===== config.mk =====
export PLATFORM = asap7
export DESIGN_NAME = multicycle_ctrl
export DESIGN_NICKNAME = d
export VERILOG_FILES = /design/src/rtl/multicycle_ctrl.sv
export SDC_FILE = /design/constraint.sdc
export NUM_CORES = 1
export LEC_CHECK = 0
export BUFFER_PORTS_ARGS = -buffer_cell BUFx2_ASAP7_75t_R
export CAP_MARGIN = 30
export CORE_MARGIN = 2.5
export CORE_UTILIZATION = 54
export CORNER = BC
export DETAILED_ROUTE_END_ITERATION = 10
export PLACE_DENSITY = 0.89
export SLEW_MARGIN = 5
export SYNTH_ARGS = -nofsm -noshare
export SYNTH_HDL_FRONTEND = slang
export SYNTH_SLANG_ARGS = --single-unit

===== constraint.sdc =====
# times in ps, capacitances in fF
create_clock -name clk -period 370 [get_ports clk]
set_input_delay 111 -clock clk [delete_from_list [all_inputs] [get_ports clk]]
set_output_delay 111 -clock clk [all_outputs]
set_load 1 [all_outputs]

===== src/rtl/multicycle_ctrl.sv =====
// Multicycle sequencer for the ARM-like datapath.
// Decodes the held instruction and checks its condition field against the internal NZCV
// register. Drives the datapath controls state by state and handshakes the shared memory.
// A memory request that waits too long halts the sequencer until reset.
module multicycle_ctrl #(
  parameter int TIMEOUT = 16
) (
  input  logic        clk,
  input  logic        reset,
  input  logic [31:0] Instr,
  input  logic [3:0]  ALUFlags,
  input  logic        mem_ready,
  output logic        mem_req,
  output logic        MemWrite,
  output logic        AdrSrc,
  output logic        IRWrite,
  output logic        PCWrite,
  output logic        PCSrc,
  output logic        RegWrite,
  output logic        MemtoReg,
  output logic        ALUSrc,
  output logic [1:0]  RegSrc,
  output logic [1:0]  ImmSrc,
  output logic [1:0]  ALUControl,
  output logic [3:0]  Flags,
  output logic        illegal,
  output logic        fault
);

  localparam int CW = $clog2(TIMEOUT + 1);

  typedef enum logic [3:0] {
    S_IDLE, S_FETCH, S_DECODE, S_EXEC, S_ALUWB, S_MEMADR,
    S_MEMRD, S_MEMWB, S_MEMWR, S_BRANCH, S_HALT
  } state_t;

  state_t        state, state_n;
  logic [CW-1:0] wcnt;
  logic          set_illegal, set_fault, upd_flags, timeout_hit;

  // Instruction fields
  logic [3:0] cond, cmd;
  logic [1:0] op;
  logic       ibit, sbit, ubit, lbit;
  assign cond = Instr[31:28];
  assign op   = Instr[27:26];
  assign ibit = Instr[25];
  assign cmd  = Instr[24:21];
  assign sbit = Instr[20];
  assign ubit = Instr[23];
  assign lbit = Instr[20];

  // Offset/register fields belong to the datapath, not the sequencer
  logic unused_bits;
  assign unused_bits = ^{Instr[19:0], Instr[22]};

  // ARM condition table; 1111 never passes (flagged illegal separately)
  function automatic logic cond_pass(input logic [3:0] c, input logic [3:0] f);
    logic n, z, cf, v;
    {n, z, cf, v} = f;
    case (c)
      4'b0000: cond_pass = z;
      4'b0001: cond_pass = !z;
      4'b0010: cond_pass = cf;
      4'b0011: cond_pass = !cf;
      4'b0100: cond_pass = n;
      4'b0101: cond_pass = !n;
      4'b0110: cond_pass = v;
      4'b0111: cond_pass = !v;
      4'b1000: cond_pass = cf && !z;
      4'b1001: cond_pass = !cf || z;
      4'b1010: cond_pass = (n == v);
      4'b1011: cond_pass = (n != v);
      4'b1100: cond_pass = !z && (n == v);
      4'b1101: cond_pass = z || (n != v);
      4'b1110: cond_pass = 1'b1;
      default: cond_pass = 1'b0;
    endcase
  endfunction

  // Data-processing command decode
  logic       dp_legal, dp_cmp;
  logic [1:0] dp_alu;
  always_comb begin
    dp_legal = 1'b1;
    dp_cmp   = 1'b0;
    dp_alu   = 2'b00;
    case (cmd)
      4'b0100: dp_alu = 2'b00;
      4'b0010: dp_alu = 2'b01;
      4'b0000: dp_alu = 2'b10;
      4'b1100: dp_alu = 2'b11;
      4'b1010: begin dp_alu = 2'b01; dp_cmp = 1'b1; end
      default: dp_legal = 1'b0;
    endcase
  end

  assign timeout_hit = (wcnt == CW'(TIMEOUT - 1));

  // Next-state and Moore outputs; only FETCH's IR/PC strobes look at mem_ready
  always_comb begin
    state_n     = state;
    set_illegal = 1'b0;
    set_fault   = 1'b0;
    upd_flags   = 1'b0;
    mem_req     = 1'b0;
    MemWrite    = 1'b0;
    AdrSrc      = 1'b0;
    IRWrite     = 1'b0;
    PCWrite     = 1'b0;
    PCSrc       = 1'b0;
    RegWrite    = 1'b0;
    MemtoReg    = 1'b0;
    ALUSrc      = 1'b0;
    RegSrc      = 2'b00;
    ImmSrc      = 2'b00;
    ALUControl  = 2'b00;
    case (state)
      S_IDLE: state_n = S_FETCH;
      S_FETCH: begin
        mem_req = 1'b1;
        if (mem_ready) begin
          IRWrite = 1'b1;
          PCWrite = 1'b1;
          state_n = S_DECODE;
        end else if (timeout_hit) begin
          set_fault = 1'b1;
          state_n   = S_HALT;
        end
      end
      S_DECODE: begin
        ImmSrc  = op;
        state_n = S_FETCH;
        if (cond == 4'b1111) begin
          set_illegal = 1'b1;
        end else if (cond_pass(cond, Flags)) begin
          case (op)
            2'b00: begin
              if (dp_legal) state_n = S_EXEC;
              else          set_illegal = 1'b1;
            end
            2'b01:   state_n = S_MEMADR;
            2'b10:   state_n = S_BRANCH;
            default: set_illegal = 1'b1;
          endcase
        end
      end
      S_EXEC: begin
        ImmSrc     = op;
        ALUSrc     = ibit;
        ALUControl = dp_alu;
        upd_flags  = sbit || dp_cmp;
        state_n    = dp_cmp ? S_FETCH : S_ALUWB;
      end
      S_ALUWB: begin
        ImmSrc     = op;
        ALUSrc     = ibit;
        ALUControl = dp_alu;
        RegWrite   = 1'b1;
        state_n    = S_FETCH;
      end
      S_MEMADR: begin
        ImmSrc     = op;
        ALUSrc     = 1'b1;
        ALUControl = ubit ? 2'b00 : 2'b01;
        state_n    = lbit ? S_MEMRD : S_MEMWR;
      end
      S_MEMRD, S_MEMWR: begin
        ImmSrc     = op;
        ALUSrc     = 1'b1;
        ALUControl = ubit ? 2'b00 : 2'b01;
        mem_req    = 1'b1;
        AdrSrc     = 1'b1;
        if (state == S_MEMWR) begin
          MemWrite  = 1'b1;
          RegSrc[1] = 1'b1;
        end
        if (mem_ready) begin
          state_n = (state == S_MEMRD) ? S_MEMWB : S_FETCH;
        end else if (timeout_hit) begin
          set_fault = 1'b1;
          state_n   = S_HALT;
        end
      end
      S_MEMWB: begin
        ImmSrc   = op;
        RegWrite = 1'b1;
        MemtoReg = 1'b1;
        state_n  = S_FETCH;
      end
      S_BRANCH: begin
        ImmSrc     = op;
        RegSrc[0]  = 1'b1;
        ALUSrc     = 1'b1;
        ALUControl = 2'b00;
        PCWrite    = 1'b1;
        PCSrc      = 1'b1;
        state_n    = S_FETCH;
      end
      S_HALT:  state_n = S_HALT;
      default: state_n = S_IDLE;
    endcase
  end

  // State, flags, sticky status and memory wait counter
  always_ff @(posedge clk or negedge reset) begin
    if (!reset) begin
      state   <= S_IDLE;
      Flags   <= 4'b0000;
      illegal <= 1'b0;
      fault   <= 1'b0;
      wcnt    <= '0;
    end else begin
      state <= state_n;
      if (upd_flags)   Flags   <= ALUFlags;
      if (set_illegal) illegal <= 1'b1;
      if (set_fault)   fault   <= 1'b1;
      // Counts stalled request cycles; any completion or non-request state clears it
      if (mem_req && !mem_ready) wcnt <= wcnt + CW'(1);
      else                       wcnt <= '0;
    end
  end

endmodule


# After elaboration in Yosys (flattened, before gate mapping)
# Cells that the tools add are included.
word_totals:
  regBits: 15
  latch_bits: 0
  ramBits: 0
  input_bits: 39
  out_inout_bits: 21
  n_memories: 0
  rom_bits: 0
classes:
  n_eq_ne: 34
  n_reduce_logical: 26
  multipliers: 0
  magnitude_cmp: 0
  n_bitwise: 0
  mux: 41
  div: 0
  shifts: 0
  add_sub_neg: 1
op_table:
  columns: ["operator", "n"]
  rows:
  - ["equality test 4 bit (second input constant)", 13]
  - ["equality test 4 x 3 -> 1 bit (second input constant)", 9]
  - ["one-hot mux 4 bit (7 select lines)", 1]
  - ["two-way mux 4 bit", 6]
  - ["two-way mux 1 bit", 22]
  - ["equality test 4 x 2 -> 1 bit (second input constant)", 5]
  - ["one-hot mux 1 bit (15 select lines)", 1]
  - ["zero test 4 bit", 3]
  - ["one-hot mux 4 bit (3 select lines)", 1]
  - ["OR reduction 2 bit", 5]
  - ["equality test 4 x 1 -> 1 bit (second input constant)", 2]
  - ["OR reduction 4 bit", 2]
  - ["OR reduction 8 bit", 1]
  - ["two-way mux 3 bit", 2]
  - ["one-hot mux 1 bit (2 select lines)", 3]
  - ["one-hot mux 2 bit (3 select lines)", 1]
  - ["OR reduction 3 bit", 2]
  - ["adder 5 x 1 -> 5 bit (second input constant)", 1]
  - ["equality test 5 x 4 -> 1 bit (second input constant)", 1]
  - ["zero test 1 bit", 5]
  - ["two-way mux 5 bit", 1]
  - ["OR reduction 5 bit", 1]
  - ["two-way mux 2 bit", 2]
  - ["one-hot mux 2 bit (2 select lines)", 1]
  - ["7 further kinds", 11]

# Depth between registers and ports, before layout
# Gate-level depths: netlist (run 1).
logic_depth:
  ltp_word: 8
  depth_mapped: 7
  depth_no_buf: 6

# Least setup slack after synthesis (run 1)
# Ideal clock, no wire load.
synth_path:
  kind: "input port to output port"
  from: "input port Instr[21]"
  to: "output port ALUControl[0]"
  cell_stages: 4
  t_arrival_ps: 171.9
  n_path_buf: 0
  slack_ps: 87.1
  required_ps: 259.0
  path_cell_list: "INVx1 -> AND3x1 -> AND4x1 -> AO21x1"
synth_via:
  elab_chain_len: 4
  elab_cells_between_ends: 7
  cone_classes: "eq/ne (3); mux (2); reduce/logical (2)"
synth_lines:
  columns: ["item", "line", "text"]
  rows:
  - ["start: declaration", "10", "input logic [31:0] Instr,"]
  - ["equality test 4 bit or equality test 4 x 2 -> 1 bit (tied branches)", "88", "case (cmd)"]
  - ["OR reduction 2 bit (no source line)", null, null]
  - ["one-hot mux 2 bit (3 select lines) *", "88", null]
  - ["one-hot mux 2 bit (2 select lines) *", "118", "case (state)"]
  - ["end: declaration", "24", "output logic [1:0] ALUControl,"]
# Mark *: on every way between the ends. The rest lies on a longest branch, timed or not.

# Worst setup path in the final report (run 1)
layout_path:
  from: "register state[3]"
  to: "output port ALUControl[0]"
layout_via:
  elab_chain_len: 3
  elab_cells_between_ends: 8
  cone_classes: "eq/ne (5); mux (1); reduce/logical (2)"
layout_lines:
  columns: ["item", "line", "text"]
  rows:
  - ["start: declaration", "37", "state_t state, state_n;"]
  - ["start signal: assignment", "214", "state <= state_n;"]
  - ["equality test 4 bit, or another cell as far along", "118", null]
  - ["OR reduction 3 bit (no source line) or OR reduction 2 bit (tied branches)", null, null]
  - ["one-hot mux 2 bit (2 select lines) *", "118", null]
# Marked as above.

==> flow_summary.yaml, run 1 <==
place:
  dpl_worst_slack_ps: 54.85
  placed_cell_area_um2: 23.18
  dp_hpwl_um: 389.1
  io_buffers: 39
  dp.cells: 247
  gp_congestion: 0.4807
worst_hold_path:
  hp-start: "fault"
  hold_class: "register to register"
grt:
  grt_max_degree: 16
  grtUsageTotal_pct: 4.431
  overflow: 0
  grt_pass1_wl_um: 705
  grt_pass1_vias: 1481
clock_network:
  numCtsBuffers: 3
  cts_resized: 0
  path_clk_slew_ps: 23
  ctsHoldBuffers: 0
  cts_tree: "built"
  htree_levels: 1
  insertion_delay_ps: 33
  cts-root-buf: "BUFx2"
  cts_setup_buffers: 0
  cts.sinks: 15
  cts.path.max_buffers: 2
worst_setup_path:
  crit_type: "register to primary output"
  worst_setup_path_end_kind: "primary output"
  worst_ep_arrival_time_ps: 230
  critPathRequiredTime_ps: 259
  critical_path_peak_fanout: 14
  critical_path.startpoint: "state[3]"
  timing.rr.start: "Flags[0]"
  crit_path_start_kind: "register"
finish:
  final_cell_mix: "42 x BUFx2, 24 x INVx1, 20 x AND3x1"
  antenna_cells: 0
  utilization_pct: 70.38
  final_cells: 251
  final_common_cell: "BUFx2"
  syn_to_final_growth_pct: 23.73
  nets: 249
  design_area_um2: 23.49
  layout-drive-gt1-share_pct: 44.50
logic_synthesis:
  synth_ff_type: "DFFASRHQNx1"
  synth-seq-cells: 15
  synth.largest_area_cell: "DFFASRHQNx1"
  yosysSeqAreaShare_pct: 29.95
  synth_area_um2: 18.98
  syn_inst: 157
  yosysWarningCount: 1
  synth_top_area_share_pct: 29.95
  synth_area_per_cell_um2: 0.1209
  synth_cell_types: 29
  async_flop_share_pct: 100.0
  synth_area_leaders: "DFFASRHQNx1 30%, AND3x1 9.2%, AND2x2 6.9%"
die:
  core_area_um2: 33.37
  rows: 21
  ios: 60
  die_h_um: 10.93
  start_util_pct: 56.88
  die_area_um2: 119.4
  die_x_um: 10.93
sta:
  period_needed_ps: 341.3
  finalSetupViolations: 0
  rsz0062_at_grt: "no"
  final-hold-violation-count: 0
  maxSlewViolCount: 0
  fin_crit_sh_pct: 92.24
  tightest_slew_ps: 58.89
  max_freq_mhz: 2930
  slew_headroom_pct: 81.60
  holdWs_ps: 46.53
  setup_tns_ps: 0
  fin_worst_skew_ps: 2.432
  worst_slack_ps: 28.73
drt:
  first_pass_iters: 4
  vias: 1641
  drc: 0
  wl_per_cell_um: 1.809
  vias_per_cell: 6.538
  dr.first_iter.drc_count: 29
  drtAntennaViolNets: 0
  wl_um: 454
pwr:
  power_mw: 0.4007
  power.density_nw_per_um2: 17060
  power.leakage_nw: 13.64
  ir_drop_uv: 10100
status:
  outcome: "completed"
run:
  cap_violations: 0
==> where the power goes <==
part | internal, mW | leakage (nW) | switching, mW
logic | 0.150 | 11.8 | 0.111
registers | 0.0772 | 1.67 | 0.0265
clock network | 0.0127 | 0.196 | 0.0233
total | 0.240 | 13.6 | 0.161
==> worst max-delay path, cell delays in order, from the launching register on <==
cell and delay (ps):
DFFASRHQNx1 43, BUFx3 22, INVx1 24, AND2x2 23, AND3x1 16, AO21x1 20
AO21x1 17, AO21x1 15, BUFx2 14
==> path summary, 6_finish.rpt <==
path	endpoint	slack [ps]	cells after the start
max in group asynchronous	state[2]	279	1
worst max-delay path	ALUControl[0]	29	8
min in group asynchronous	wcnt[1]	79	1
worst max register to register	state[3]	167	6
worst min-delay path	fault	47	2
worst min register to register	fault	47	2
==> routing by layer <==
metal / global-route usage [%] / vias to the layer above / routed length, um
M5: 1.917 / 0 / 32
M7: 0 / - / 0
M2: 7.672 / 858 / 125
M6: 0 / 0 / 0
M1: - / 622 / -
M4: 2.543 / 33 / 61
M3: 9.425 / 128 / 235
==> flip-flops by register name, indices dropped and copies added, names as in the netlist <==
name and count:
illegal 1, Flags 4, wcnt 5, fault 1, state 4
==> Yosys cell counts (all sizes together), types with 2 or more instances <==
cell type	instances
AND2	17
AND4	2
NAND2	9
OR2	4
BUF	7
INV	24
NOR2	3
OA211	8
AND3	20
AO31	2
AO32	2
XOR2	2
OR3	6
DFFASRHQN	15
OAI21	3
AO221	4
OA21	9
AO21	12
XNOR2	4
==> kinds of logic (layout without fill, tap and decap cells) <==
family          after synthesis  in the layout  share of synthesized area [%]
flops                        15             15                          29.95
simple gates                 64             64                          31.57
buf+inv                      31             69                          8.986
compound gates               40             40                          24.12
other cells                   1             15                         0.2304
xor+xnor                      6              6                          5.146
==> layout make-up <==
cell class	instances	area (um^2)
clock buffer	3	0.2187
tie	15	0.6561
multi-input combinational	110	11.55
clock inverter	1	0.08748
fill	166	9.885
sequential	15	5.686
tap	42	1.225
inverter	24	1.050
timing repair buffer	41	3.018
No activity file was read; power rests on OpenSTA's default activity.
==> run 2, diff against run 1 <==
REMOVE_ABC_BUFFERS = 1   (was unset)
==> run 2 against run 1 <==
Effect of this change:
- clock skew increased by 0.42 ps
- setup slack better by 6.4 ps
- sequential share of layout area decreased by 0.15 points
- wire length unchanged
- non-clock buffer count is the same
- via count is 0.67% lower
- global-route usage barely moved
- register-to-register slack is essentially flat
- sequential power barely moved
- highest routed layer unchanged
==> flow_summary.yaml, run 2 (synthesized netlist as in run 1, its figures left out) <==
status:
  outcome: "completed"
place:
  gp_congestion: 0.4912
  io_buffers: 39
  dp_hpwl_um: 389.9
  dp.cells: 247
sta:
  final-hold-violation-count: 0
  fin_worst_skew_ps: 2.849
  fin_crit_sh_pct: 90.50
  finalSetupViolations: 0
  max_freq_mhz: 2986
  period_needed_ps: 334.9
  tightest_slew_ps: 61.00
  rsz0062_at_grt: "no"
  maxSlewViolCount: 0
  slew_headroom_pct: 80.94
  setup_tns_ps: 0
worst_setup_path:
  critical_path_peak_fanout: 8
  worst_setup_path_end_kind: "primary output"
  critical_path.startpoint: "state[0]"
  worst_ep_arrival_time_ps: 224
  crit_path_start_kind: "register"
  critPathRequiredTime_ps: 259
  timing.rr.start: "Flags[0]"
  crit_type: "register to primary output"
die:
  die_h_um: 10.93
  rows: 21
  die_x_um: 10.93
  die_area_um2: 119.4
  ios: 60
  core_area_um2: 33.37
  start_util_pct: 56.88
grt:
  overflow: 0
  busiest_layer: "M3"
  grtUsageTotal_pct: 4.465
  grt_max_degree: 16
  grtUsagem4_pct: 2.906
  use_m3_pct: 9.600
  grt_pass1_wl_um: 713
  grt_pass1_vias: 1596
  m2_usage_pct: 7.619
drt:
  wl_per_cell_um: 1.809
  first_pass_iters: 3
  vias: 1630
  drtAntennaViolNets: 0
  dr.first_iter.drc_count: 54
  drc: 0
  vias_per_cell: 6.494
  wl_um: 454
clock_network:
  path_clk_slew_ps: 20
  numCtsBuffers: 3
  insertion_delay_ps: 32
  htree_levels: 1
  ctsHoldBuffers: 0
  cts-root-buf: "BUFx2"
  cts_tree: "built"
  cts_setup_buffers: 0
  cts.sinks: 15
  cts_resized: 0
  cts.path.max_buffers: 2
pwr:
  power.density_nw_per_um2: 17490
  power.leakage_nw: 13.80
  ir_drop_uv: 10930
run:
  cap_violations: 0
finish:
  layout-drive-gt1-share_pct: 44.50
  reg_top3: "wcnt: 5 flops, Flags: 4 flops, state: 4 flops"
  final_common_cell: "BUFx2"
  final_cell_mix: "42 x BUFx2, 24 x INVx1, 20 x AND3x1"
  nFillCells: 198
  final_cells: 251
  nets: 249
  top_register: "wcnt"
  antenna_cells: 0
  syn_to_final_growth_pct: 24.50
  largest_reg_flops: 5
worst_hold_path:
  hold_class: "register to register"
  hp-start: "fault"
[run 2: final timing paths]
check                                endpoint  slack, ps  cells after the start
worst max-delay path            ALUControl[0]         35                      7
worst min-delay path                    fault         48                      2
worst max register to register       state[3]        166                      6
worst min register to register          fault         48                      2
max in group asynchronous             illegal        277                      1
min in group asynchronous            Flags[3]         81                      1
[run 2: metrics by stage]
step                      cell area (um^2)  setup slack (ps)  utilization, %  hold slack (ps)  power, mW
after floorplan                      18.94             77.06               -            46.93     0.3024
after global placement               23.18             58.75           69.46            46.05     0.3618
after detailed placement             23.18             57.36           69.46            47.58     0.3670
after CTS                            23.63             35.10           70.82            47.75     0.4153
after global routing                 23.63             27.48           70.82            50.48     0.4291
final                                23.63             35.13           70.82            48.01     0.4133
[run 2: power by group]
group / switching [mW] / internal [mW] / total [mW]
Clock: 0.0194 / 0.0291 / 0.0484
Combinational: 0.112 / 0.150 / 0.261
Sequential: 0.0262 / 0.0773 / 0.104
[run 2: cell type report]
type	count	area [um^2]	area share, %
multi-input cells	110	11.55	48.86
flip-flops and latches	15	5.686	24.06
repair buffers	41	3.018	12.77
well taps	42	1.225	5.182
inverters	24	1.050	4.442
tie cells	15	0.6561	2.776
clock buffers	4	0.4520	1.912
[run 2: per-layer routing]
layer	vias up	wire length, um
M5	0	17
M2	855	135
M4	21	73
M7	-	0
M1	622	-
M3	132	229
M6	0	0
[run 2: critical path: stages, from the launching register on]
cell and delay (ps):
DFFASRHQNx1 62, INVx1 24, AND2x2 24, OR2x2 19, AO21x1 17, AO21x1 17, AO21x1 14, BUFx2 14
==> run 3, diff against run 2 <==
HOLD_SLACK_MARGIN = 3.0   (was unset)
SKIP_CTS_REPAIR_TIMING = 1   (was unset)
clock period = 427 ps   (was 370 ps; I/O delays follow)
==> run 3 against run 2 <==
Effect of this change:
- sequential cell count did not move
- non-clock buffer count fell by 2
- design area fell by 1.4%
- sequential share of layout area rose by 0.35 points
- first-iteration DRC count did not move
- total power fell by 17%
- via count fell by 4.6%
- highest routed layer unchanged
==> flow_summary.yaml, run 3 (synthesized netlist as in run 1, its figures left out) <==
status:
  outcome: "completed"
grt:
  grt_max_degree: 16
  overflow: 0
  grt_pass1_vias: 1545
  grt_pass1_wl_um: 721
  grtUsageTotal_pct: 4.420
worst_setup_path:
  r2r_slack_ps: 205
  reg2regPathDepth: 6
  timing.rr.start: "state[3]"
  slowest_stage: "DFFASRHQNx1"
  critPathRequiredTime_ps: 299
  critPathBufInv: 2
  max_stage_delay_ps: 72
  worst_setup_path_end_kind: "primary output"
  crit_family: "flip-flops"
  worst-path-stages: 7
  worst_ep_arrival_time_ps: 249
  path_cells: "INVx1 -> AND2x2 -> AND3x1 -> AO21x1 -> AO21x1 -> AO21x1 -> BUFx2"
  r2r_end: "state[3]"
  cpMostUsedCell: "AO21x1"
  critical_path_peak_fanout: 14
  crit_type: "register to primary output"
  crit_path_start_kind: "register"
pwr:
  power_mw: 0.3414
  power.density_nw_per_um2: 14650
  ir_drop_uv: 9054
  power.leakage_nw: 13.36
sta:
  fin_worst_skew_ps: 2.889
  slew_headroom_pct: 77.00
  holdWs_ps: 46.05
  period_needed_ps: 376.8
  maxSlewViolCount: 0
  tightest_slew_ps: 73.61
  finalSetupViolations: 0
  fin_crit_sh_pct: 88.24
  rsz0062_at_grt: "no"
  setup_tns_ps: 0
  max_freq_mhz: 2654
  final-hold-violation-count: 0
drt:
  wl_per_cell_um: 1.783
  drtAntennaViolNets: 0
  drc: 0
  vias_per_cell: 6.245
  wl_um: 444
  m3WireLength_um: 217
  top_layer: "M5"
  first_pass_iters: 2
  dr.first_iter.drc_count: 54
  wl_m2_um: 144
  m4_length_um: 66
  vias: 1555
run:
  cap_violations: 0
finish:
  final_cells: 249
  reg_top3: "wcnt: 5 flops, Flags: 4 flops, state: 4 flops"
  final_common_cell: "BUFx2"
  nets: 247
  final_cell_mix: "43 x BUFx2, 24 x INVx1, 20 x AND3x1"
  top_register: "wcnt"
  antenna_cells: 0
  syn_to_final_growth_pct: 22.74
  largest_reg_flops: 5
  utilization_pct: 69.81
  layout-drive-gt1-share_pct: 43.96
die:
  core_area_um2: 33.37
  die_h_um: 10.93
  ios: 60
  die_x_um: 10.93
  start_util_pct: 56.88
  die_area_um2: 119.4
  rows: 21
clock_network:
  numCtsBuffers: 3
  htree_levels: 1
  path_clk_slew_ps: 20
  cts_tree: "built"
  cts.path.max_buffers: 2
  insertion_delay_ps: 32
  cts.sinks: 15
  cts-root-buf: "BUFx2"
worst_hold_path:
  holdPathStages: 2
  hp-start: "fault"
  min_to: "fault"
  hold_class: "register to register"
place:
  io_buffers: 39
  dp_hpwl_um: 368.8
  dp.cells: 245
  gp_congestion: 0.4885
-- run 3: cell count changes in the layout (fill, tap and decap cells not counted) --
| cell | before | now |
|---|---|---|
| BUFx12 | 1 | 0 |
| BUFx2 | 42 | 43 |
| BUFx3 | 2 | 0 |
-- run 3: cell type report --
| type | instances | area [um^2] |
|---|---|---|
| tie cells | 15 | 0.6561 |
| fillers | 181 | 10.07 |
| well taps | 42 | 1.225 |
| inverters | 24 | 1.050 |
| repair buffers | 39 | 2.843 |
| flip-flops and latches | 15 | 5.686 |
| clock buffers | 4 | 0.2916 |
| multi-input cells | 110 | 11.55 |
-- run 3: metrics by stage --
stage / setup slack [ps] / cell area (um^2)
floorplan: 109.8 / 18.94
global placement: 81.53 / 23.01
detailed placement: 79.01 / 23.01
CTS: 52.51 / 23.30
global route: 41.82 / 23.30
finish: 50.21 / 23.30
-- run 3: how the worst max path moves through the flow --
stage               startpoint            end
detailed placement   Instr[21]  ALUControl[0]
finish                state[3]  ALUControl[0]
global placement     Instr[21]  ALUControl[0]
CTS                   state[3]  ALUControl[0]
floorplan            Instr[21]  ALUControl[0]
global route          state[3]  ALUControl[0]
-- run 3: routing by layer --
layer	up-vias	track usage, %
M7	-	0
M6	0	0
M5	0	1.311
M4	16	2.675
M3	117	9.100
M2	805	8.393
M1	617	-
-- run 3: power by group --
part	switching, mW	leakage (nW)	internal, mW	total [mW]
sequential	0.0291	1.67	0.0670	0.0961
combinational	0.0892	11.5	0.127	0.217
clock	0.0162	0.174	0.0125	0.0287
-- run 3: worst reg2reg max path, stage by stage (launching register included) --
cell and delay, ps:
DFFASRHQNx1 71, INVx1 41, AND2x2 21, OA21x2 19, OR2x6 17, AND2x4 16
AO221x2 26
